This run uses the ASAP7 PDK with modified .lib files. The gates' delay, capacitance and power values were changed, so the results differ from those of the original ASAP7. The other PDK files (.lef, .gds, wire RC) are unchanged.

<file path="config.mk">
export PLATFORM = asap7
export DESIGN_NAME = cycle_counter_reader
export DESIGN_NICKNAME = d
export VERILOG_FILES = /design/src/rtl/cycle_counter_reader.sv
export SDC_FILE = /design/constraint.sdc
export NUM_CORES = 1
export LEC_CHECK = 0
export ABC_AREA = 0
export BC_NLDM_LIB_FILES = /design/modified/asap7sc7p5t_AO_RVT_FF_nldm_211120.lib /design/modified/asap7sc7p5t_INVBUF_RVT_FF_nldm_220122.lib /design/modified/asap7sc7p5t_OA_RVT_FF_nldm_211120.lib /design/modified/asap7sc7p5t_SIMPLE_RVT_FF_nldm_211120.lib /design/modified/asap7sc7p5t_SEQ_RVT_FF_nldm_220123.lib
export BUFFER_PORTS_ARGS = -buffer_cell BUFx2_ASAP7_75t_R
export CORE_MARGIN = 1
export CORE_UTILIZATION = 60
export CORNER = BC
export CTS_CLUSTER_DIAMETER = 5
export DETAILED_ROUTE_END_ITERATION = 8
export PLACE_DENSITY_LB_ADDON = 0.2
export SLEW_MARGIN = 40
export SYNTH_ARGS = -nofsm -noshare
export SYNTH_HDL_FRONTEND = slang
export SYNTH_SLANG_ARGS = --single-unit
export TNS_END_PERCENT = 100
</file>
<file path="constraint.sdc">
# times in ps, capacitances in fF
create_clock -name CLK_IP -period 430 [get_ports CLK_IP]
set_input_delay 64.5 -clock CLK_IP [delete_from_list [all_inputs] [get_ports CLK_IP]]
set_output_delay 64.5 -clock CLK_IP [all_outputs]
set_load 1 [all_outputs]
</file>
<file path="src/rtl/cycle_counter_reader.sv">
// rtl/cycle_counter_reader.sv - 64-bit cycle count from a 32-bit counter, served over a req/resp register port.
// Define CYCLE_COUNTER_READER_CMP_IRQ_EN to add the compare register and timer interrupt.
module cycle_counter_reader #(
   parameter int          HI_W      = 32,
   parameter logic [63:0] CMP_RESET = 64'hFFFF_FFFF_FFFF_FFFF
) (
   input  logic        CLK_IP,
   input  logic        RSTN_IP,
   input  logic [31:0] COUNTER_IP,
   input  logic        REQ_VALID_IP,
   output logic        REQ_READY_OP,
   input  logic        REQ_WE_IP,
   input  logic [1:0]  REQ_ADDR_IP,
   input  logic [31:0] REQ_WDATA_IP,
   output logic        RESP_VALID_OP,
   input  logic        RESP_READY_IP,
   output logic [31:0] RESP_DATA_OP,
   output logic        IRQ_OP
);

   typedef enum logic {IDLE, RESP} state_t;

   state_t            state_q, state_d;
   logic [31:0]       lo_q;
   logic [HI_W-1:0]   hi_q, hi_d;
   logic              prev_msb_q;
   logic [HI_W-1:0]   snap_hi_q, snap_hi_d;
   logic [31:0]       resp_data_q, resp_data_d;
   logic [31:0]       rd_data;
   logic              accept;
   logic              wrap;
   logic [63:0]       count64;

   assign accept  = (state_q == IDLE) && REQ_VALID_IP;
   assign wrap    = prev_msb_q && !COUNTER_IP[31];
   assign count64 = 64'({hi_q, lo_q});

   always_ff @(posedge CLK_IP or negedge RSTN_IP) begin
      if (!RSTN_IP) begin
         state_q <= IDLE;
      end else begin
         state_q <= state_d;
      end
   end

   always_comb begin
      state_d = state_q;
      case (state_q)
         IDLE:    if (REQ_VALID_IP)  state_d = RESP;
         RESP:    if (RESP_READY_IP) state_d = IDLE;
         default: state_d = IDLE;
      endcase
   end

   always_comb begin
      REQ_READY_OP  = RSTN_IP && (state_q == IDLE);
      RESP_VALID_OP = (state_q == RESP);
   end

   // Upper count advances on the MSB falling edge of the sampled counter.
   always_comb begin
      hi_d = hi_q;
      if (wrap) hi_d = hi_q + HI_W'(1);
   end

   // The snapshot takes hi_q before this edge's increment, keeping LO/HI coherent across a wrap.
   always_comb begin
      snap_hi_d = snap_hi_q;
      if (accept && !REQ_WE_IP && (REQ_ADDR_IP == 2'd0)) snap_hi_d = hi_q;
   end

`ifdef CYCLE_COUNTER_READER_CMP_IRQ_EN
   logic [63:0] cmp_q, cmp_d;
   logic        irq_q;

   always_comb begin
      cmp_d = cmp_q;
      if (accept && REQ_WE_IP && (REQ_ADDR_IP == 2'd2)) cmp_d[31:0]  = REQ_WDATA_IP;
      if (accept && REQ_WE_IP && (REQ_ADDR_IP == 2'd3)) cmp_d[63:32] = REQ_WDATA_IP;
   end

   always_ff @(posedge CLK_IP or negedge RSTN_IP) begin
      if (!RSTN_IP) begin
         cmp_q <= CMP_RESET;
         irq_q <= 1'b0;
      end else begin
         cmp_q <= cmp_d;
         irq_q <= (count64 >= cmp_q);
      end
   end

   always_comb begin
      rd_data = 32'd0;
      case (REQ_ADDR_IP)
         2'd0: rd_data = lo_q;
         2'd1: rd_data = 32'(snap_hi_q);
         2'd2: rd_data = cmp_q[31:0];
         2'd3: rd_data = cmp_q[63:32];
         default: rd_data = 32'd0;
      endcase
   end

   assign IRQ_OP = irq_q;
`else
   logic unused_cmp;
   assign unused_cmp = ^{REQ_WDATA_IP, CMP_RESET, count64};

   always_comb begin
      rd_data = 32'd0;
      case (REQ_ADDR_IP)
         2'd0: rd_data = lo_q;
         2'd1: rd_data = 32'(snap_hi_q);
         default: rd_data = 32'd0;
      endcase
   end

   assign IRQ_OP = 1'b0;
`endif

   always_comb begin
      resp_data_d = resp_data_q;
      if (accept) resp_data_d = REQ_WE_IP ? 32'd0 : rd_data;
   end

   always_ff @(posedge CLK_IP or negedge RSTN_IP) begin
      if (!RSTN_IP) begin
         lo_q        <= 32'd0;
         hi_q        <= '0;
         prev_msb_q  <= 1'b0;
         snap_hi_q   <= '0;
         resp_data_q <= 32'd0;
      end else begin
         lo_q        <= COUNTER_IP;
         hi_q        <= hi_d;
         prev_msb_q  <= COUNTER_IP[31];
         snap_hi_q   <= snap_hi_d;
         resp_data_q <= resp_data_d;
      end
   end

   assign RESP_DATA_OP = resp_data_q;

endmodule

</file>
<file path="asap7_excerpts/config.mk">
# Some lines of asap7/config.mk
# A value set with ?= is a default, which the design's own settings replace.
export DONT_USE_CELLS          = *x1p*_ASAP7* *xp*_ASAP7*
export DONT_USE_CELLS          += SDF* ICG*
export MIN_ROUTING_LAYER       ?= M2
export MIN_CLK_ROUTING_LAYER   ?= M4
export MAX_ROUTING_LAYER       ?= M7
</file>
<file path="asap7_excerpts/tech.lef">
# Some lines of asap7/lef/asap7_tech_1x_201209.lef
LAYER M1
  TYPE ROUTING ;
  DIRECTION VERTICAL ;
  PITCH 0.036 ;
  WIDTH 0.018 ;
END M1
LAYER M2
  TYPE ROUTING ;
  DIRECTION HORIZONTAL ;
  WIDTH 0.018 ;
  PITCH 0.045 0.036 ;
END M2
LAYER M3
  TYPE ROUTING ;
  DIRECTION VERTICAL ;
  PITCH 0.036 ;
  WIDTH 0.018 ;
END M3
LAYER M4
  TYPE ROUTING ;
  DIRECTION HORIZONTAL ;
  PITCH 0.048 ;
  WIDTH 0.024 ;
END M4
LAYER M5
  TYPE ROUTING ;
  DIRECTION VERTICAL ;
  PITCH 0.048 ;
  WIDTH 0.024 ;
END M5
LAYER M6
  TYPE ROUTING ;
  DIRECTION HORIZONTAL ;
  PITCH 0.064 ;
  WIDTH 0.032 ;
END M6
LAYER M7
  TYPE ROUTING ;
  DIRECTION VERTICAL ;
  PITCH 0.064 ;
  WIDTH 0.032 ;
  TYPE ROUTING ;
  DIRECTION VERTICAL ;
END M7
# Some lines of asap7/lef/asap7sc7p5t_28_R_1x_220121a.lef
SITE asap7sc7p5t
  CLASS CORE ;
  SIZE 0.054 BY 0.270 ;
END asap7sc7p5t
</file>
<file path="asap7_excerpts/setRC.tcl">
# Some lines of asap7/setRC.tcl
# Resistance in kohm and capacitance in fF, per um of wire. Final timing uses extracted values instead.
set_layer_rc -layer M2 -resistance 4.62311E-02 -capacitance 1.84542E-01
set_layer_rc -layer M3 -resistance 3.63251E-02 -capacitance 1.53955E-01
set_layer_rc -layer M4 -resistance 2.03083E-02 -capacitance 1.89434E-01
set_layer_rc -layer M5 -resistance 1.93005E-02 -capacitance 1.71593E-01
set_layer_rc -layer M6 -resistance 1.18619E-02 -capacitance 1.76146E-01
set_layer_rc -layer M7 -resistance 1.25311E-02 -capacitance 1.47030E-01
set_wire_rc -signal -resistance 3.23151E-02 -capacitance 1.73323E-01
set_wire_rc -clock -resistance 5.13971E-02 -capacitance 1.44549E-01
</file>
<file path="asap7_excerpts/modified/cells.lib">
/* Modified .lib (not the original ASAP7 values) */
/* An excerpt, not the whole library; the values are the modified ones that the flow read. Cells:
   for some kinds of gate, the type with the most instances after synthesis of run 1. It also covers
   part of the worst setup path after synthesis of run 1. Delay tables are given for some arcs of
   that path, cut to the rows and columns near its slews and loads. The other tables are samples,
   cut to their first index points. Units and nominal conditions, the same in each file, are given
   once. Other cells, attributes and tables are omitted. */
/* /design/modified/asap7sc7p5t_AO_RVT_FF_nldm_211120.lib (modified) */
library (asap7sc7p5t_AO_RVT_FF_nldm_211120) {
  delay_model : table_lookup;
  capacitive_load_unit (1,ff);
  leakage_power_unit : "1pW";
  time_unit : "1ps";
  voltage_unit : "1V";
  nom_voltage : 0.77;
  lu_table_template (delay_template_7x7_x1) {
    variable_1 : input_net_transition;
    variable_2 : total_output_net_capacitance;
  }
  power_lut_template (power_template_7x7_x1) {
    variable_1 : input_transition_time;
    variable_2 : total_output_net_capacitance;
  }
  cell (AOI21x1_ASAP7_75t_R) {
    area : 0.11664;
    leakage_power () {
      value : 92.9115;
    }
    pin (Y) {
      direction : output;
      function : "(!A1 * !B) + (!A2 * !B)";
      timing () {
        related_pin : "A1";
        timing_sense : negative_unate;
        timing_type : combinational;
        cell_rise (delay_template_7x7_x1) {
          index_1 ("5, 10");
          index_2 ("0.36, 0.72");
          values ( \
            "7.6989, 9.03564", \
            "8.91177, 10.3978" \
          );
        }
      }
      internal_power () {
        related_pin : "B";
        when : "(!A1 * !A2)";
        rise_power (power_template_7x7_x1) {
          index_1 ("5, 10, 20");
          index_2 ("0.36, 0.72, 1.44");
          values ( \
            "0.402752, 0.408682, 0.414844", \
            "0.395974, 0.399264, 0.405067", \
            "0.401238, 0.402415, 0.404526" \
          );
        }
      }
    }
    pin (A1) {
      direction : input;
      capacitance : 1.26459;
      rise_capacitance : 1.24775;
      fall_capacitance : 1.26459;
    }
    pin (A2) {
      direction : input;
      capacitance : 1.11157;
      rise_capacitance : 1.11062;
      fall_capacitance : 1.11157;
    }
    pin (B) {
      direction : input;
      capacitance : 1.26645;
      rise_capacitance : 1.26645;
      fall_capacitance : 1.26391;
    }
  }
}
/* /design/modified/asap7sc7p5t_INVBUF_RVT_FF_nldm_220122.lib (modified) */
library (asap7sc7p5t_INVBUF_RVT_FF_nldm_211120) {
  lu_table_template (delay_template_7x7_x1) {
    variable_1 : input_net_transition;
    variable_2 : total_output_net_capacitance;
  }
  cell (BUFx2_ASAP7_75t_R) {
    area : 0.0729;
    leakage_power () {
      value : 95.6765;
    }
    pin (Y) {
      direction : output;
      function : "A";
    }
    pin (A) {
      direction : input;
      capacitance : 0.744384;
      rise_capacitance : 0.744384;
      fall_capacitance : 0.743951;
    }
  }
  cell (BUFx6f_ASAP7_75t_R) {
    area : 0.1458;
    pin (Y) {
      direction : output;
      function : "A";
      timing () {
        related_pin : "A";
        timing_sense : positive_unate;
        timing_type : combinational;
        cell_fall (delay_template_7x7_x1) {
          index_1 ("10, 20");
          index_2 ("5.76, 11.52");
          values ( \
            "14.6844, 17.3901", \
            "17.723, 20.3791" \
          );
        }
      }
    }
    pin (A) {
      direction : input;
      capacitance : 1.71978;
      rise_capacitance : 1.71978;
      fall_capacitance : 1.71521;
    }
  }
  cell (INVx1_ASAP7_75t_R) {
    area : 0.04374;
    leakage_power () {
      value : 51.2074;
    }
    pin (Y) {
      direction : output;
      function : "!A";
      timing () {
        related_pin : "A";
        timing_sense : negative_unate;
        timing_type : combinational;
        cell_rise (delay_template_7x7_x1) {
          index_1 ("5, 10, 20");
          index_2 ("0.72, 1.44, 2.88");
          values ( \
            "4.32437, 5.96865, 9.18842", \
            "5.55498, 7.36882, 10.5741", \
            "7.29653, 9.70586, 13.5024" \
          );
        }
      }
    }
    pin (A) {
      direction : input;
      capacitance : 0.635856;
      rise_capacitance : 0.635821;
      fall_capacitance : 0.635856;
    }
  }
}
/* /design/modified/asap7sc7p5t_OA_RVT_FF_nldm_211120.lib (modified) */
library (asap7sc7p5t_OA_RVT_FF_nldm_211120) {
  lu_table_template (delay_template_7x7_x1) {
    variable_1 : input_net_transition;
    variable_2 : total_output_net_capacitance;
  }
  power_lut_template (power_template_7x7_x1) {
    variable_1 : input_transition_time;
    variable_2 : total_output_net_capacitance;
  }
  cell (OA222x2_ASAP7_75t_R) {
    area : 0.17496;
    leakage_power () {
      value : 239.239;
    }
    pin (Y) {
      direction : output;
      function : "(A1 * B1 * C1) + (A1 * B1 * C2) + (A1 * B2 * C1) + (A1 * B2 * C2) + (A2 * B1 * C1) + (A2 * B1 * C2) + (A2 * B2 * C1) + (A2 * B2 * C2)";
      timing () {
        related_pin : "A1";
        timing_sense : positive_unate;
        timing_type : combinational;
        cell_rise (delay_template_7x7_x1) {
          index_1 ("5, 10");
          index_2 ("1.44, 2.88, 5.76");
          values ( \
            "22.3698, 25.2194, 29.8938", \
            "23.5191, 26.3607, 31.0386" \
          );
        }
      }
      internal_power () {
        related_pin : "C2";
        when : "(!A1 * A2 * !B1 * B2 * !C1)";
        rise_power (power_template_7x7_x1) {
          index_1 ("5, 10");
          index_2 ("1.44, 2.88, 5.76");
          values ( \
            "0.162981, 0.163634, 0.167347", \
            "0.160675, 0.161212, 0.165303" \
          );
        }
      }
    }
    pin (A1) {
      direction : input;
      capacitance : 0.861759;
      rise_capacitance : 0.861502;
      fall_capacitance : 0.861759;
    }
    pin (A2) {
      direction : input;
      capacitance : 0.804357;
      rise_capacitance : 0.793958;
      fall_capacitance : 0.804357;
    }
    pin (B1) {
      direction : input;
      capacitance : 0.802729;
      rise_capacitance : 0.802729;
      fall_capacitance : 0.79367;
    }
    pin (B2) {
      direction : input;
      capacitance : 0.742606;
      rise_capacitance : 0.74082;
      fall_capacitance : 0.742606;
    }
    pin (C1) {
      direction : input;
      capacitance : 0.807362;
      rise_capacitance : 0.807362;
      fall_capacitance : 0.797894;
    }
    pin (C2) {
      direction : input;
      capacitance : 0.763289;
      rise_capacitance : 0.761941;
      fall_capacitance : 0.763289;
    }
  }
}
/* /design/modified/asap7sc7p5t_SIMPLE_RVT_FF_nldm_211120.lib (modified) */
library (asap7sc7p5t_SIMPLE_RVT_FF_nldm_250407) {
  lu_table_template (delay_template_7x7) {
    variable_1 : input_net_transition;
    variable_2 : total_output_net_capacitance;
  }
  cell (AND2x2_ASAP7_75t_R) {
    area : 0.08748;
    cell_leakage_power : 105.098;
    leakage_power () {
      value : 105.098;
    }
    pin (Y) {
      direction : output;
      function : "(A * B)";
      timing () {
        related_pin : "A";
        timing_sense : positive_unate;
        timing_type : combinational;
        cell_rise (delay_template_7x7) {
          index_1 ("5, 10");
          index_2 ("1.44, 2.88, 5.76");
          values ( \
            "12.9006, 15.1096, 18.9201", \
            "13.7617, 15.9686, 19.774" \
          );
        }
      }
    }
    pin (A) {
      direction : input;
      capacitance : 0.678632;
      rise_capacitance : 0.678632;
      fall_capacitance : 0.665083;
    }
    pin (B) {
      direction : input;
      capacitance : 0.692413;
      rise_capacitance : 0.691367;
      fall_capacitance : 0.692413;
    }
  }
  cell (NAND2x1_ASAP7_75t_R) {
    area : 0.08748;
    cell_leakage_power : 82.5158;
    leakage_power () {
      value : 82.5158;
    }
    pin (Y) {
      direction : output;
      function : "(!A) + (!B)";
      timing () {
        related_pin : "A";
        timing_sense : negative_unate;
        timing_type : combinational;
        cell_rise (delay_template_7x7) {
          index_1 ("5, 10");
          index_2 ("0.72, 1.44");
          values ( \
            "6.7468, 8.48876", \
            "8.17276, 9.92513" \
          );
        }
      }
    }
    pin (A) {
      direction : input;
      capacitance : 1.00345;
      rise_capacitance : 1.00345;
      fall_capacitance : 0.972138;
    }
    pin (B) {
      direction : input;
      capacitance : 1.00491;
      rise_capacitance : 1.00341;
      fall_capacitance : 1.00491;
    }
  }
  cell (NOR2x1_ASAP7_75t_R) {
    area : 0.08748;
    cell_leakage_power : 44.038;
    leakage_power () {
      value : 44.038;
    }
    pin (Y) {
      direction : output;
      function : "(!A * !B)";
      timing () {
        related_pin : "A";
        timing_sense : negative_unate;
        timing_type : combinational;
        cell_rise (delay_template_7x7) {
          index_1 ("5, 10, 20");
          index_2 ("0.72, 1.44");
          values ( \
            "6.31528, 8.07355", \
            "7.44964, 9.26403", \
            "8.91106, 11.0743" \
          );
        }
      }
    }
    pin (A) {
      direction : input;
      capacitance : 1.48164;
      rise_capacitance : 1.43174;
      fall_capacitance : 1.48164;
    }
    pin (B) {
      direction : input;
      capacitance : 1.5017;
      rise_capacitance : 1.5017;
      fall_capacitance : 1.49903;
    }
  }
  cell (OR3x2_ASAP7_75t_R) {
    area : 0.10206;
    pin (Y) {
      direction : output;
      function : "(A) + (B) + (C)";
      timing () {
        related_pin : "C";
        timing_sense : positive_unate;
        timing_type : combinational;
        cell_fall (delay_template_7x7) {
          index_1 ("5, 10, 20, 40");
          index_2 ("1.44, 2.88, 5.76");
          values ( \
            "18.3211, 20.514, 24.0508", \
            "18.9928, 21.1817, 24.7175", \
            "20.2673, 22.4532, 25.9943", \
            "22.4836, 24.7159, 28.3075" \
          );
        }
      }
    }
    pin (A) {
      direction : input;
      capacitance : 0.798577;
      rise_capacitance : 0.798577;
      fall_capacitance : 0.797314;
    }
    pin (B) {
      direction : input;
      capacitance : 0.748023;
      rise_capacitance : 0.733576;
      fall_capacitance : 0.748023;
    }
    pin (C) {
      direction : input;
      capacitance : 0.784958;
      rise_capacitance : 0.769049;
      fall_capacitance : 0.784958;
    }
  }
  cell (OR4x1_ASAP7_75t_R) {
    area : 0.10206;
    cell_leakage_power : 60.7782;
    leakage_power () {
      value : 60.7782;
    }
    pin (Y) {
      direction : output;
      function : "(A) + (B) + (C) + (D)";
      timing () {
        related_pin : "C";
        timing_sense : positive_unate;
        timing_type : combinational;
        cell_fall (delay_template_7x7) {
          index_1 ("10, 20, 40");
          index_2 ("1.44, 2.88");
          values ( \
            "21.5801, 25.1124", \
            "22.9027, 26.4352", \
            "25.2153, 28.7921" \
          );
        }
      }
    }
    pin (A) {
      direction : input;
      capacitance : 0.801455;
      rise_capacitance : 0.801455;
      fall_capacitance : 0.799564;
    }
    pin (B) {
      direction : input;
      capacitance : 0.748647;
      rise_capacitance : 0.734616;
      fall_capacitance : 0.748647;
    }
    pin (C) {
      direction : input;
      capacitance : 0.747047;
      rise_capacitance : 0.731593;
      fall_capacitance : 0.747047;
    }
    pin (D) {
      direction : input;
      capacitance : 0.76914;
      rise_capacitance : 0.752337;
      fall_capacitance : 0.76914;
    }
  }
  cell (OR4x2_ASAP7_75t_R) {
    area : 0.11664;
    pin (Y) {
      direction : output;
      function : "(A) + (B) + (C) + (D)";
      timing () {
        related_pin : "C";
        timing_sense : positive_unate;
        timing_type : combinational;
        cell_fall (delay_template_7x7) {
          index_1 ("10, 20");
          index_2 ("2.88, 5.76, 11.52");
          values ( \
            "26.489, 30.4227, 36.8656", \
            "27.785, 31.7188, 38.1634" \
          );
        }
      }
    }
    pin (A) {
      direction : input;
      capacitance : 0.801483;
      rise_capacitance : 0.801483;
      fall_capacitance : 0.800082;
    }
    pin (B) {
      direction : input;
      capacitance : 0.749043;
      rise_capacitance : 0.734773;
      fall_capacitance : 0.749043;
    }
    pin (C) {
      direction : input;
      capacitance : 0.746253;
      rise_capacitance : 0.731374;
      fall_capacitance : 0.746253;
    }
    pin (D) {
      direction : input;
      capacitance : 0.768252;
      rise_capacitance : 0.751536;
      fall_capacitance : 0.768252;
    }
  }
  cell (OR5x2_ASAP7_75t_R) {
    area : 0.13122;
    pin (Y) {
      direction : output;
      function : "(A) + (B) + (C) + (D) + (E)";
      timing () {
        related_pin : "C";
        timing_sense : positive_unate;
        timing_type : combinational;
        cell_fall (delay_template_7x7) {
          index_1 ("5, 10");
          index_2 ("5.76, 11.52");
          values ( \
            "34.7085, 41.6196", \
            "35.4363, 42.3671" \
          );
        }
      }
    }
    pin (A) {
      direction : input;
      capacitance : 0.692061;
      rise_capacitance : 0.692061;
      fall_capacitance : 0.69023;
    }
    pin (B) {
      direction : input;
      capacitance : 0.637502;
      rise_capacitance : 0.623635;
      fall_capacitance : 0.637502;
    }
    pin (C) {
      direction : input;
      capacitance : 0.635076;
      rise_capacitance : 0.620365;
      fall_capacitance : 0.635076;
    }
    pin (D) {
      direction : input;
      capacitance : 0.634925;
      rise_capacitance : 0.6193;
      fall_capacitance : 0.634925;
    }
    pin (E) {
      direction : input;
      capacitance : 0.686132;
      rise_capacitance : 0.669609;
      fall_capacitance : 0.686132;
    }
  }
  cell (TIEHIx1_ASAP7_75t_R) {
    area : 0.04374;
    cell_leakage_power : 0.873494;
    leakage_power () {
      value : 0.873494;
    }
    pin (H) {
      direction : output;
      function : "1";
    }
  }
  cell (XOR2x2_ASAP7_75t_R) {
    area : 0.16038;
    cell_leakage_power : 181.378;
    leakage_power () {
      value : 181.378;
    }
    pin (Y) {
      direction : output;
      function : "(A * !B) + (!A * B)";
      timing () {
        related_pin : "B";
        timing_sense : non_unate;
        timing_type : combinational;
        cell_rise (delay_template_7x7) {
          index_1 ("5, 10");
          index_2 ("1.44, 2.88");
          values ( \
            "28.9827, 32.1769", \
            "30.9784, 34.1817" \
          );
        }
      }
    }
    pin (A) {
      direction : input;
      capacitance : 1.28462;
      rise_capacitance : 1.18515;
      fall_capacitance : 1.28462;
    }
    pin (B) {
      direction : input;
      capacitance : 1.39544;
      rise_capacitance : 1.39544;
      fall_capacitance : 1.38701;
    }
  }
}
/* /design/modified/asap7sc7p5t_SEQ_RVT_FF_nldm_220123.lib (modified) */
library (asap7sc7p5t_SEQ_RVT_FF_nldm_220123) {
  lu_table_template (delay_template_7x7) {
    variable_1 : input_net_transition;
    variable_2 : total_output_net_capacitance;
  }
  power_lut_template (passive_power_template_7x1) {
    variable_1 : input_transition_time;
  }
  cell (DFFASRHQNx1_ASAP7_75t_R) {
    area : 0.37908;
    leakage_power () {
      value : 183.044;
    }
    pin (QN) {
      direction : output;
      function : "IQN";
      timing () {
        related_pin : "CLK";
        timing_sense : non_unate;
        timing_type : rising_edge;
        cell_rise (delay_template_7x7) {
          index_1 ("5, 10");
          index_2 ("0.72, 1.44, 2.88");
          values ( \
            "40.6383, 44.5234, 50.9359", \
            "42.3049, 46.2011, 52.6167" \
          );
        }
      }
    }
    pin (CLK) {
      direction : input;
      capacitance : 0.623908;
      rise_capacitance : 0.623908;
      fall_capacitance : 0.623668;
      internal_power () {
        when : "(!D * !RESETN * !SETN * !QN)";
        rise_power (passive_power_template_7x1) {
          index_1 ("5, 10");
          values ( \
            "0.297705, 0.293397" \
          );
        }
      }
    }
    pin (D) {
      direction : input;
      capacitance : 0.773052;
      rise_capacitance : 0.773052;
      fall_capacitance : 0.769434;
    }
    pin (RESETN) {
      direction : input;
      capacitance : 0.995607;
      rise_capacitance : 0.995607;
      fall_capacitance : 0.992376;
    }
    pin (SETN) {
      direction : input;
      capacitance : 1.44393;
      rise_capacitance : 1.44102;
      fall_capacitance : 1.44393;
    }
    ff (IQN,IQNN) {
      clear : "!SETN";
      clocked_on : "CLK";
      next_state : "!D";
      preset : "!RESETN";
    }
  }
}
</file>
# results with the modified .lib
### After elaboration in Yosys (flattened, before gate mapping)

Index checks and enable logic that the tools add are counted.

| cells by class | value |
|---|---|
| bitwise logic cells | 1 |
| reduce and logical (&&, ||, !) cells | 8 |
| equality and inequality tests | 1 |
| add/sub/neg operators | 1 |
| muxes and demuxes | 5 |

Operators with widths:

| operator | number |
|---|---|
| case mux 32 bit (2 select lines) | 1 |
| adder 32 x 1 -> 32 bit, second input constant | 1 |
| 2-to-1 mux 32 bit | 1 |
| logical AND 1 bit | 5 |
| equality test 2 x 1 -> 1 bit, second input constant | 1 |
| logical NOT 1 bit | 2 |
| logical NOT 2 bit | 1 |
| 2-to-1 mux 1 bit | 2 |
| case mux 1 bit (2 select lines) | 1 |
| NOT 1 bit | 1 |

| storage, ports and cells | value |
|---|---|
| bits of input ports | 71 |
| output and inout bits | 35 |
| bits in registers | 130 |
| word-level logic and storage cells | 22 |

### Depth between registers and ports, before layout

Gate-level depths: netlist of run 1.

| depth | value |
|---|---|
| depth after elaboration | 4 |
| gate-level depth with buffers | 7 |
| depth with buffers taken out | 5 |

### Worst setup path after synthesis of run 1

No wires, ideal clock.

| path | value |
|---|---|
| path kind | input to register |
| from | input port COUNTER_IP[31] |
| to | register hi_q[21] |
| data arrival time | 219.2 ps |
| stages | 6 |
| data required time | 413.6 ps |
| path slack | 194.4 ps |
| library setup time | 16.4 ps |
| cells stage by stage | OR5x2 OR4x2 OR4x1 BUFx6f OR3x2 XOR2x2 |

| on the way | value |
|---|---|
| longest elaborated chain between the ends | 2 |

RTL lines:

| what | RTL line | RTL |
|---|---|---|
| start, declared | 9 | `input logic [31:0] COUNTER_IP,` |
| logical NOT 1 bit | 35 | `assign wrap = prev_msb_q && !COUNTER_IP[31];` |
| logical AND 1 bit | 35 |  |
| end signal, assigned | 134 | `hi_q <= hi_d;` |
| end, declared | 25 | `logic [HI_W-1:0] hi_q, hi_d;` |

Every way passes these cells.
A chain may end at the register's enable or synchronous reset.

### Worst setup path after layout of run 1

| path | value |
|---|---|
| from | register state_q, in the netlist RESP_VALID_OP |
| to | register resp_data_q[13], in the netlist RESP_DATA_OP[13] |

| on the way | value |
|---|---|
| longest elaborated chain between the ends | 2 |

RTL lines:

| what | RTL line | RTL |
|---|---|---|
| start, declared | 23 | `state_t state_q, state_d;` |
| start signal, assigned | 42 | `state_q <= state_d;` |
| NOT 1 bit | -- |  |
| logical AND 1 bit | 34 | `assign accept = (state_q == IDLE) && REQ_VALID_IP;` |
| end signal, assigned | 137 | `resp_data_q <= resp_data_d;` |
| end, declared | 28 | `logic [31:0] resp_data_q, resp_data_d;` |

Every way passes these cells.

### The excerpt's cells in the synthesized netlist of run 1

Cells by type:

| cell type | number | area of all instances (µm²) |
|---|---|---|
| DFFASRHQNx1 | 129 | 48.901 |
| INVx1 | 71 | 3.106 |
| AND2x2 | 42 | 3.674 |
| AOI21x1 | 34 | 3.966 |
| OA222x2 | 32 | 5.599 |
| BUFx2 | 18 | 1.312 |
| XOR2x2 | 12 | 1.925 |
| OR4x1 | 9 | 0.919 |
| OR4x2 | 5 | 0.583 |
| NAND2x1 | 4 | 0.350 |
| NOR2x1 | 4 | 0.350 |
| BUFx6f | 1 | 0.146 |
| OR5x2 | 1 | 0.131 |
| OR3x2 | 1 | 0.102 |
| TIEHIx1 | 1 | 0.044 |
| other types (11) | 40 | 4.316 |
| all cells | 404 | 75.422 |

### Worst setup path after synthesis of run 1, arc by arc

No wires, ideal clock.

| launch | value |
|---|---|
| path kind | input to register |
| input arrival | 64.5 ps |

Arcs:

| cell type | timing arc | edge in and out | slew at the input (ps) | fanout | load capacitance (fF) | cell delay (ps) |
|---|---|---|---|---|---|---|
| OR5x2 | C->Y | fall->fall | 0.0 | 6 | 5.86 | 34.1 |
| OR4x2 | C->Y | fall->fall | 19.4 | 6 | 5.51 | 31.3 |
| OR4x1 | C->Y | fall->fall | 17.1 | 1 | 1.72 | 23.2 |
| BUFx6f | A->Y | fall->fall | 11.6 | 8 | 9.24 | 16.8 |
| OR3x2 | C->Y | fall->fall | 11.1 | 2 | 2.05 | 20.1 |
| XOR2x2 | B->Y | fall->rise | 9.4 | 1 | 0.77 | 29.3 |

| end of the path | value |
|---|---|
| data arrival time | 219.2 ps |
| data required time | 413.6 ps |
| path slack | 194.4 ps |

# results with the modified .lib
==> results of run 1 <==
-- state kept, by name (all words and copies together) (netlist names) --
register and flops:
RESP_DATA_OP 32, hi_q 32, lo_q 32, snap_hi_q 32
RESP_VALID_OP 1
-- layout make-up --
cell class,instances,area share
clock buffer,17,0.03588
tie,130,0.06058
multi-input combinational,182,0.2321
tap,82,0.02547
sequential,129,0.5210
timing repair buffer,106,0.08279
inverter,71,0.03308
clock inverter,14,0.009164
-- metrics by stage --
| stage | util | total power [mW] | std cells | cell area, µm² |
|---|---|---|---|---|
| after floorplan | - | 0.6666 | 532 | 81.02 |
| after global placement | 0.7056 | 0.7222 | 668 | 87.31 |
| after detailed placement | 0.7056 | 0.7281 | 668 | 87.31 |
| after CTS | 0.7586 | 1.154 | 731 | 93.87 |
| after global routing | 0.7586 | 1.184 | 731 | 93.87 |
| final | 0.7586 | 1.149 | 731 | 93.87 |
-- worst max-delay path by stage --
stage,depth (start not counted),endpoint,slack (ps)
2_1_floorplan,6,hi_q[21],194
3_3_place_gp,6,hi_q[21],169
3_5_place_dp,6,hi_q[21],167
4_1_cts,5,hi_q[21],184
5_1_grt,5,RESP_DATA_OP[19],174
6_report,5,RESP_DATA_OP[13],156
-- metal layers --
| layer | wire length, µm | vias to the layer above | share of wire | track usage |
|---|---|---|---|---|
| M1 | - | 1691 | - | - |
| M2 | 402 | 2624 | 0.32 | 0.1912 |
| M3 | 663 | 336 | 0.54 | 0.1854 |
| M4 | 119 | 63 | 0.096 | 0.03254 |
| M5 | 54 | 0 | 0.044 | 0.03772 |
| M6 | 0 | 0 | 0 | 0 |
| M7 | 0 | - | 0 | 0 |
-- report_power, final --
part           switching [mW]  internal [mW]  leakage (nW)
combinational          0.0955          0.106          27.2
clock                   0.204          0.217          4.32
sequential             0.0845          0.442          14.6
total                   0.384          0.765          46.1
-- cells in the mapped netlist --
cell type    number
DFFASRHQNx1     129
INVx1            71
AND2x2           42
AOI21x1          34
OA222x2          32
BUFx2            18
XOR2x2           12
OAI21x1           9
OR4x1             9
OR3x1             8
OA21x2            6
OR2x2             6
OR4x2             5
NAND2x1           4
NOR2x1            4
OR5x1             3
XNOR2x2           3
BUFx3             1
BUFx6f            1
NOR3x1            1
OR3x2             1
OR3x4             1
OR5x2             1
TIEHIx1           1
TIELOx1           1
XOR2x1            1
-- logic make-up (layout without fill, tap and decap cells) --
group | after synthesis | in the layout
xor+xnor | 16 | 16
other cells | 2 | 130
flops | 129 | 129
compound gates | 81 | 81
simple gates | 85 | 85
buf+inv | 91 | 208
-- worst reg2reg max path, delay by kind of cell, from the launching register on --
| family | cells | stage delay [ps] |
|---|---|---|
| buf+inv | 2 | 22 |
| compound gates | 1 | 100 |
| flops | 1 | 50 |
| simple gates | 2 | 84 |
==> impl_metrics.py, run 1 <==
metrics = {
    "outcome": {
        "status": "completed",
    },
    "cts": {
        "clk_path_buf_depth": 2,
        "postCtsSetupBuffers": 0,
        "cts.root.buffer_cell": "BUFx4",
        "hold_buffers": 32,
        "clkSlewWorstSetupHoldPaths_ps": 11,
        "insertion_delay_ps": 65,
        "cts_max_level": 4,
        "cts_inserted_buffers": 17,
        "cts-resized-gates": 0,
        "cts_tree": "built",
        "cts_sinks": 129,
    },
    "logic_synthesis": {
        "syn_area_um2": 75.42,
        "yosysUniqueCellTypes": 26,
        "yosys.area_share.simple": 0.1057,
        "syn_area_per_cell_um2": 0.1867,
        "synth-xor-area-share": 0.03422,
        "synth_top_area_cell": "DFFASRHQNx1",
        "yosys_warnings": 1,
        "ys_seq_elements": 129,
        "yosysSeqAreaShare": 0.6484,
        "synth_fa_ha_area_frac": 0,
        "synthCells": 404,
        "synth_top_area_share": 0.6484,
        "synth_comb_area_leader": "compound AO/OA/AOI/OAI gates",
        "synth.top_cells.by_area": "DFFASRHQNx1 (65%), OA222x2 (7.4%), AOI21x1 (5.3%)",
        "synth_compound_area_frac": 0.1488,
    },
    "layout": {
        "final_nets": 708,
        "final_layout_size_suffix_gt1_frac": 0.3744,
        "register_area_um2": 48.90,
        "area_delta_synth_final_pct": 24.45,
        "antenna_cells": 0,
        "fillers": 609,
        "multi_input_area_um2": 21.78,
        "mostFrequentLayoutCells": "DFFASRHQNx1 (129), TIEHIx1 (129), BUFx2 (103)",
    },
    "global_route": {
        "grt_pass1_vias": 4567,
        "grt_pass1_wl_um": 2063,
        "grt_max_degree": 67,
        "grt_overflow_total": 0,
        "grt_use_total": 0.09017,
    },
    "place": {
        "port-buffer-count": 72,
        "preCtsSetupSlack_ps": 167.2,
        "dp_hpwl_um": 811.6,
        "gp_congestion": 0.5291,
    },
    "power_and_ir_drop": {
        "ir_drop_uv": 8890,
        "power.leakage_nw": 46.06,
        "powerDensity_mw_per_mm2": 12240,
    },
    "setup_path": {
        "r2r_slack_ps": 156,
        "crit_fanout": 66,
        "rr_startpoint": "RESP_VALID_OP",
        "ff2ff_path_depth": 5,
        "cp_slowest_cell": "OR2x2",
        "cp-end-kind": "flip-flop",
        "startpoint": "RESP_VALID_OP",
        "crit_buf_inv": 2,
        "crit_required_ps": 478,
        "cpMostUsedCell": "INVx1",
        "slowest_delay_ps": 57,
        "crit_arrival_ps": 322,
        "reg2reg_to": "RESP_DATA_OP[13]",
        "startpoint_type": "flip-flop",
        "cp_cell_sequence": "INVx1, OR4x1, OR2x2, OA222x2, INVx1",
        "crit_family": "simple AND/OR/NAND/NOR gates",
        "critPathKind": "flip-flop to flip-flop",
    },
    "floorplanning": {
        "die-width_um": 13.21,
        "die_area_um2": 174.5,
        "initial_core_util": 0.6095,
        "core-area_um2": 123.7,
        "die_h_um": 13.21,
        "rows": 41,
        "ios": 106,
    },
    "sta": {
        "grt_setup_unrepaired": "false",
        "max_freq_mhz": 3655,
        "slew_headroom": 0.2689,
        "worstMarginPinSlew_ps": 234.0,
        "finalCriticalPeriod_ps": 273.6,
        "fin_setup_tns_ps": 0,
        "finClkSkew_ps": 3.674,
        "post-route-period-util": 0.6363,
        "final-hold-violation-count": 0,
        "setup_viol": 0,
        "fin_ws_ps": 156.4,
        "hold_slack_ps": 5.980,
        "slew_violations": 0,
    },
    "detailed_routing": {
        "viasPerCell": 6.449,
        "final_antenna_net_count": 0,
        "vias": 4714,
        "drt_iter0_drc": 151,
        "route.detailed.drc": 0,
        "wl_um": 1239,
        "drtPass1Iterations": 4,
        "drt-wirelength-per-cell_um": 1.695,
    },
    "run": {
        "maxCapViolCount": 0,
    },
    "hold_path": {
        "hp-class": "input pin to async pin",
    },
}
(Power assumes the default switching activity.)
==> inputs of run 2 (changes only) <==
Settings changed: CORE_UTILIZATION 60 to 56.
Clock period 430 ps to 260 ps, I/O delays scaled along.
# results with the modified .lib
==> impl_metrics.py, run 2 (synthesis results as in run 1) <==
metrics = {
    "outcome": {
        "status": "completed",
    },
    "setup_path": {
        "cp_cell_sequence": "OR5x2, OR4x2, OR4x1, OR3x2, XOR2x2",
        "startpoint_type": "flip-flop",
        "cp_slowest_cell": "DFFASRHQNx1",
        "cp-end-kind": "flip-flop",
        "ff2ff_path_depth": 5,
        "reg2reg_to": "hi_q[21]",
        "crit_required_ps": 309,
        "rr_startpoint": "hi_q[1]",
        "r2r_slack_ps": 18,
        "crit_buf_inv": 0,
        "crit_family": "simple AND/OR/NAND/NOR gates",
        "slowest_delay_ps": 56,
        "crit_arrival_ps": 291,
        "crit_fanout": 8,
        "critPathKind": "flip-flop to flip-flop",
    },
    "layout": {
        "fillers": 602,
        "register_area_um2": 48.90,
        "fin_cells": 814,
        "multi_input_area_um2": 21.78,
        "mostFrequentLayoutCells": "BUFx2 (173), DFFASRHQNx1 (129), TIEHIx1 (129)",
        "final_common_cell": "BUFx2",
        "area_delta_synth_final_pct": 32.81,
        "final_layout_size_suffix_gt1_frac": 0.4452,
        "antenna_cells": 0,
        "final_cell_area_um2": 100.2,
        "final_nets": 789,
    },
    "floorplanning": {
        "die_h_um": 13.61,
        "die_area_um2": 185.1,
        "initial_core_util": 0.5755,
        "core-area_um2": 131.0,
        "rows": 42,
        "ios": 106,
        "die-width_um": 13.61,
    },
    "run": {
        "maxCapViolCount": 0,
    },
    "global_route": {
        "grt_pass1_vias": 4866,
        "grt_max_degree": 74,
        "grt_pass1_wl_um": 2276,
        "grt_overflow_total": 0,
        "grt_use_total": 0.09699,
    },
    "sta": {
        "grt_setup_unrepaired": "false",
        "slew_violations": 0,
        "final-hold-violation-count": 0,
        "finClkSkew_ps": 4.837,
        "slew_headroom": 0.6484,
        "post-route-period-util": 0.9289,
        "fin_setup_tns_ps": 0,
        "setup_viol": 0,
        "max_freq_mhz": 4141,
        "finalCriticalPeriod_ps": 241.5,
        "worstMarginPinSlew_ps": 112.5,
    },
    "detailed_routing": {
        "vias": 5031,
        "route.detailed.drc": 0,
        "wl_um": 1362,
        "drt-wirelength-per-cell_um": 1.673,
        "final_antenna_net_count": 0,
        "drt_iter0_drc": 176,
        "drtPass1Iterations": 4,
        "viasPerCell": 6.181,
    },
    "hold_path": {
        "hp-class": "input pin to flip-flop",
        "hold_path_depth": 4,
        "hold_path_end": "lo_q[8]",
        "hp-start": "COUNTER_IP[8]",
    },
    "power_and_ir_drop": {
        "pwr-share-seq": 0.443,
        "powerDensity_mw_per_mm2": 19400,
        "netSwitchingFraction": 0.3351,
        "pwr-share-comb": 0.197,
        "power.internal_mw": 1.292,
        "ir_drop_uv": 8866,
        "power_frac_clock": 0.361,
        "switching_power_mw": 0.6510,
        "fin_total_pwr_mw": 1.943,
        "power.leakage_nw": 51.00,
    },
    "cts": {
        "cts_inserted_buffers": 17,
        "clkSlewWorstSetupHoldPaths_ps": 12,
        "postCtsSetupBuffers": 0,
        "hold_buffers": 102,
        "clk_path_buf_depth": 2,
        "cts.root.buffer_cell": "BUFx4",
        "insertion_delay_ps": 67,
        "cts-resized-gates": 0,
        "cts_tree": "built",
        "cts_max_level": 4,
        "cts_sinks": 129,
    },
    "place": {
        "port-buffer-count": 72,
        "placed_area_um2": 88.50,
        "dp_hpwl_um": 872,
        "place_inst": 681,
        "gp_congestion": 0.5497,
    },
}
-- run 2: cell types whose count changed in the layout (fill, tap and decap cells not counted), sizes merged --
| cell | before | now |
|---|---|---|
| BUF | 123 | 204 |
-- run 2: how the worst max path moves through the flow --
stage                        start        to  slack (ps)  cells past startpoint
CTS                        hi_q[1]  hi_q[21]          19                      5
global route               hi_q[1]  hi_q[21]          14                      5
detailed placement  COUNTER_IP[31]  hi_q[21]          23                      6
global placement    COUNTER_IP[31]  hi_q[21]          24                      6
finish                     hi_q[1]  hi_q[21]          18                      5
floorplan                  hi_q[0]  hi_q[21]          30                      6
-- run 2: power groups by stage --
stage / sequential, mW / clock, mW / combinational (mW)
after floorplan: 0.855 / 0 / 0.248
after CTS: 0.860 / 0.708 / 0.382
after global placement: 0.867 / 0 / 0.341
after global routing: 0.870 / 0.730 / 0.403
final: 0.860 / 0.701 / 0.382
after detailed placement: 0.871 / 0 / 0.347
-- run 2: final cells by class --
| type | instances | area share |
|---|---|---|
| clock buffer | 17 | 0.03362 |
| clock inverter | 14 | 0.008588 |
| inverter | 71 | 0.03100 |
| multi-input combinational | 182 | 0.2175 |
| sequential | 129 | 0.4882 |
| tap | 84 | 0.02445 |
| tie | 130 | 0.05677 |
| timing repair buffer | 187 | 0.1399 |
-- run 2: per-layer routing --
layer / GRT usage / wire length (µm) / vias to the layer above
M1: - / - / 1853
M2: 0.2089 / 442 / 2758
M3: 0.2008 / 715 / 361
M4: 0.03252 / 151 / 59
M5: 0.03606 / 51 / 0
M6: 0 / 0 / 0
M7: 0 / 0 / -
-- run 2: tightest hold or removal path: cells and delay by family --
family | cells | cell delay [ps]
buffers and inverters | 4 | 46
-- run 2: through the flow --
| step | setup slack (ps) | utilization | hold WS (ps) |
|---|---|---|---|
| CTS | 18.54 | 0.7644 | 3.146 |
| global placement | 24.40 | 0.6753 | 39.15 |
| global route | 13.55 | 0.7644 | 2.673 |
| detailed placement | 22.67 | 0.6753 | 39.19 |
| finish | 18.49 | 0.7644 | 5.323 |
| floorplan | 30.30 | - | 20.41 |
==> inputs of run 3 (changes only) <==
Settings changed: SETUP_SLACK_MARGIN from default to 30.0.
# results with the modified .lib
==> impl_metrics.py, run 3 (synthesis results as in run 1) <==
metrics = {
    "layout": {
        "register_area_um2": 48.90,
        "fin_cells": 817,
        "fillers": 601,
        "mostFrequentLayoutCells": "BUFx2 (173), DFFASRHQNx1 (129), TIEHIx1 (129)",
        "final_nets": 792,
        "area_delta_synth_final_pct": 33.19,
        "fin_util": 0.7666,
        "final_common_cell": "BUFx2",
        "final_layout_size_suffix_gt1_frac": 0.4502,
        "multi_input_area_um2": 21.81,
        "antenna_cells": 0,
    },
    "sta": {
        "finClkSkew_ps": 4.946,
        "setup_viol": 0,
        "slew_headroom": 0.6095,
        "final-hold-violation-count": 0,
        "max_freq_mhz": 4468,
        "grt_setup_unrepaired": "false",
        "fin_setup_tns_ps": 0,
        "worstMarginPinSlew_ps": 125.0,
        "slew_violations": 0,
        "post-route-period-util": 0.8609,
        "finalCriticalPeriod_ps": 223.8,
        "hold_slack_ps": 5.562,
    },
    "cts": {
        "cts_inserted_buffers": 17,
        "insertion_delay_ps": 67,
        "cts_max_level": 4,
        "cts_sinks": 129,
        "clk_path_buf_depth": 2,
        "clkSlewWorstSetupHoldPaths_ps": 12,
        "cts_tree": "built",
        "cts.root.buffer_cell": "BUFx4",
    },
    "detailed_routing": {
        "wl_um": 1376,
        "m2_length_um": 445,
        "viasPerCell": 6.174,
        "top_layer_used": "M5",
        "drt_iter0_drc": 154,
        "drt-wirelength-per-cell_um": 1.684,
        "wl_m4_um": 152,
        "drtPass1Iterations": 4,
        "final_antenna_net_count": 0,
        "vias": 5044,
        "route.detailed.drc": 0,
        "wl_m3_um": 726,
    },
    "power_and_ir_drop": {
        "powerDensity_mw_per_mm2": 19470,
        "power.leakage_nw": 51.39,
        "ir_drop_uv": 8920,
    },
    "setup_path": {
        "crit_fanout": 8,
        "crit_arrival_ps": 273,
        "startpoint_type": "flip-flop",
        "critPathKind": "flip-flop to flip-flop",
        "crit_required_ps": 310,
        "cp-end-kind": "flip-flop",
    },
    "floorplanning": {
        "initial_core_util": 0.5755,
        "ios": 106,
        "die_area_um2": 185.1,
        "rows": 42,
        "die_h_um": 13.61,
        "core-area_um2": 131.0,
        "die-width_um": 13.61,
    },
    "run": {
        "maxCapViolCount": 0,
    },
    "place": {
        "port-buffer-count": 72,
        "place_inst": 681,
        "gp_congestion": 0.5497,
        "dp_hpwl_um": 872,
    },
    "global_route": {
        "grt_use_total": 0.09840,
        "grt_overflow_total": 0,
        "grt_pass1_vias": 4912,
        "grt_pass1_wl_um": 2304,
        "grt_max_degree": 74,
    },
    "outcome": {
        "status": "completed",
    },
    "hold_path": {
        "hp-class": "input pin to flip-flop",
    },
}
[run 3: report_power, final]
group,total (mW),switching [mW],leakage (nW),internal (mW)
clock,0.702,0.342,4.32,0.359
combinational,0.395,0.186,32.5,0.209
sequential,0.859,0.128,14.6,0.731
total,1.96,0.657,51.4,1.30
[run 3: critical path, stage by stage, from the launching register on]
cell and delay [ps]:
DFFASRHQNx1 58, OR4x1 26, OR4x2 32, OR4x2 37
OR3x2 23, XOR2x2 30
[run 3: cell type report]
type | count | area share
clock buffer | 17 | 0.03353
clock inverter | 14 | 0.008563
inverter | 71 | 0.03091
multi-input combinational | 182 | 0.2171
sequential | 129 | 0.4868
tap | 84 | 0.02438
tie | 130 | 0.05660
timing repair buffer | 190 | 0.1421
[run 3: worst paths after layout]
kind | start | endpoint | slack, ps | cells after the start
min in group asynchronous | RSTN_IP | RESP_DATA_OP[17] | 8 | 3
worst min-delay path | COUNTER_IP[8] | lo_q[8] | 6 | 4
worst max-delay path | hi_q[5] | hi_q[21] | 36 | 5
worst max register to register | hi_q[5] | hi_q[21] | 36 | 5
max in group asynchronous | RSTN_IP | RESP_DATA_OP[4] | 203 | 3
worst min register to register | lo_q[18] | RESP_DATA_OP[18] | 47 | 2
[run 3: what timing repair did]
item | 4_1_cts | 5_1_grt
pin swaps | 2 | 0
setup endpoints to repair | 4 | 2
hold buffers | 102 | 0
resized for setup | 1 | 1
setup buffers | 2 | 1
endpoints found under the hold margin | 54 | 0
[run 3: through the flow]
stage | area (µm²) | setup WS (ps) | power [mW]
after global routing | 100.5 | 31.59 | 2.015
after floorplan | 81.02 | 30.30 | 1.102
after detailed placement | 88.50 | 22.67 | 1.218
final | 100.5 | 36.17 | 1.956
after CTS | 100.4 | 32.26 | 1.955
after global placement | 88.50 | 24.40 | 1.208
[run 3: metal layers]
metal | up-vias | track usage
M7 | - | 0
M6 | 0 | 0
M5 | 0 | 0.03606
M4 | 59 | 0.03252
M3 | 382 | 0.2047
M2 | 2743 | 0.2117
M1 | 1860 | -
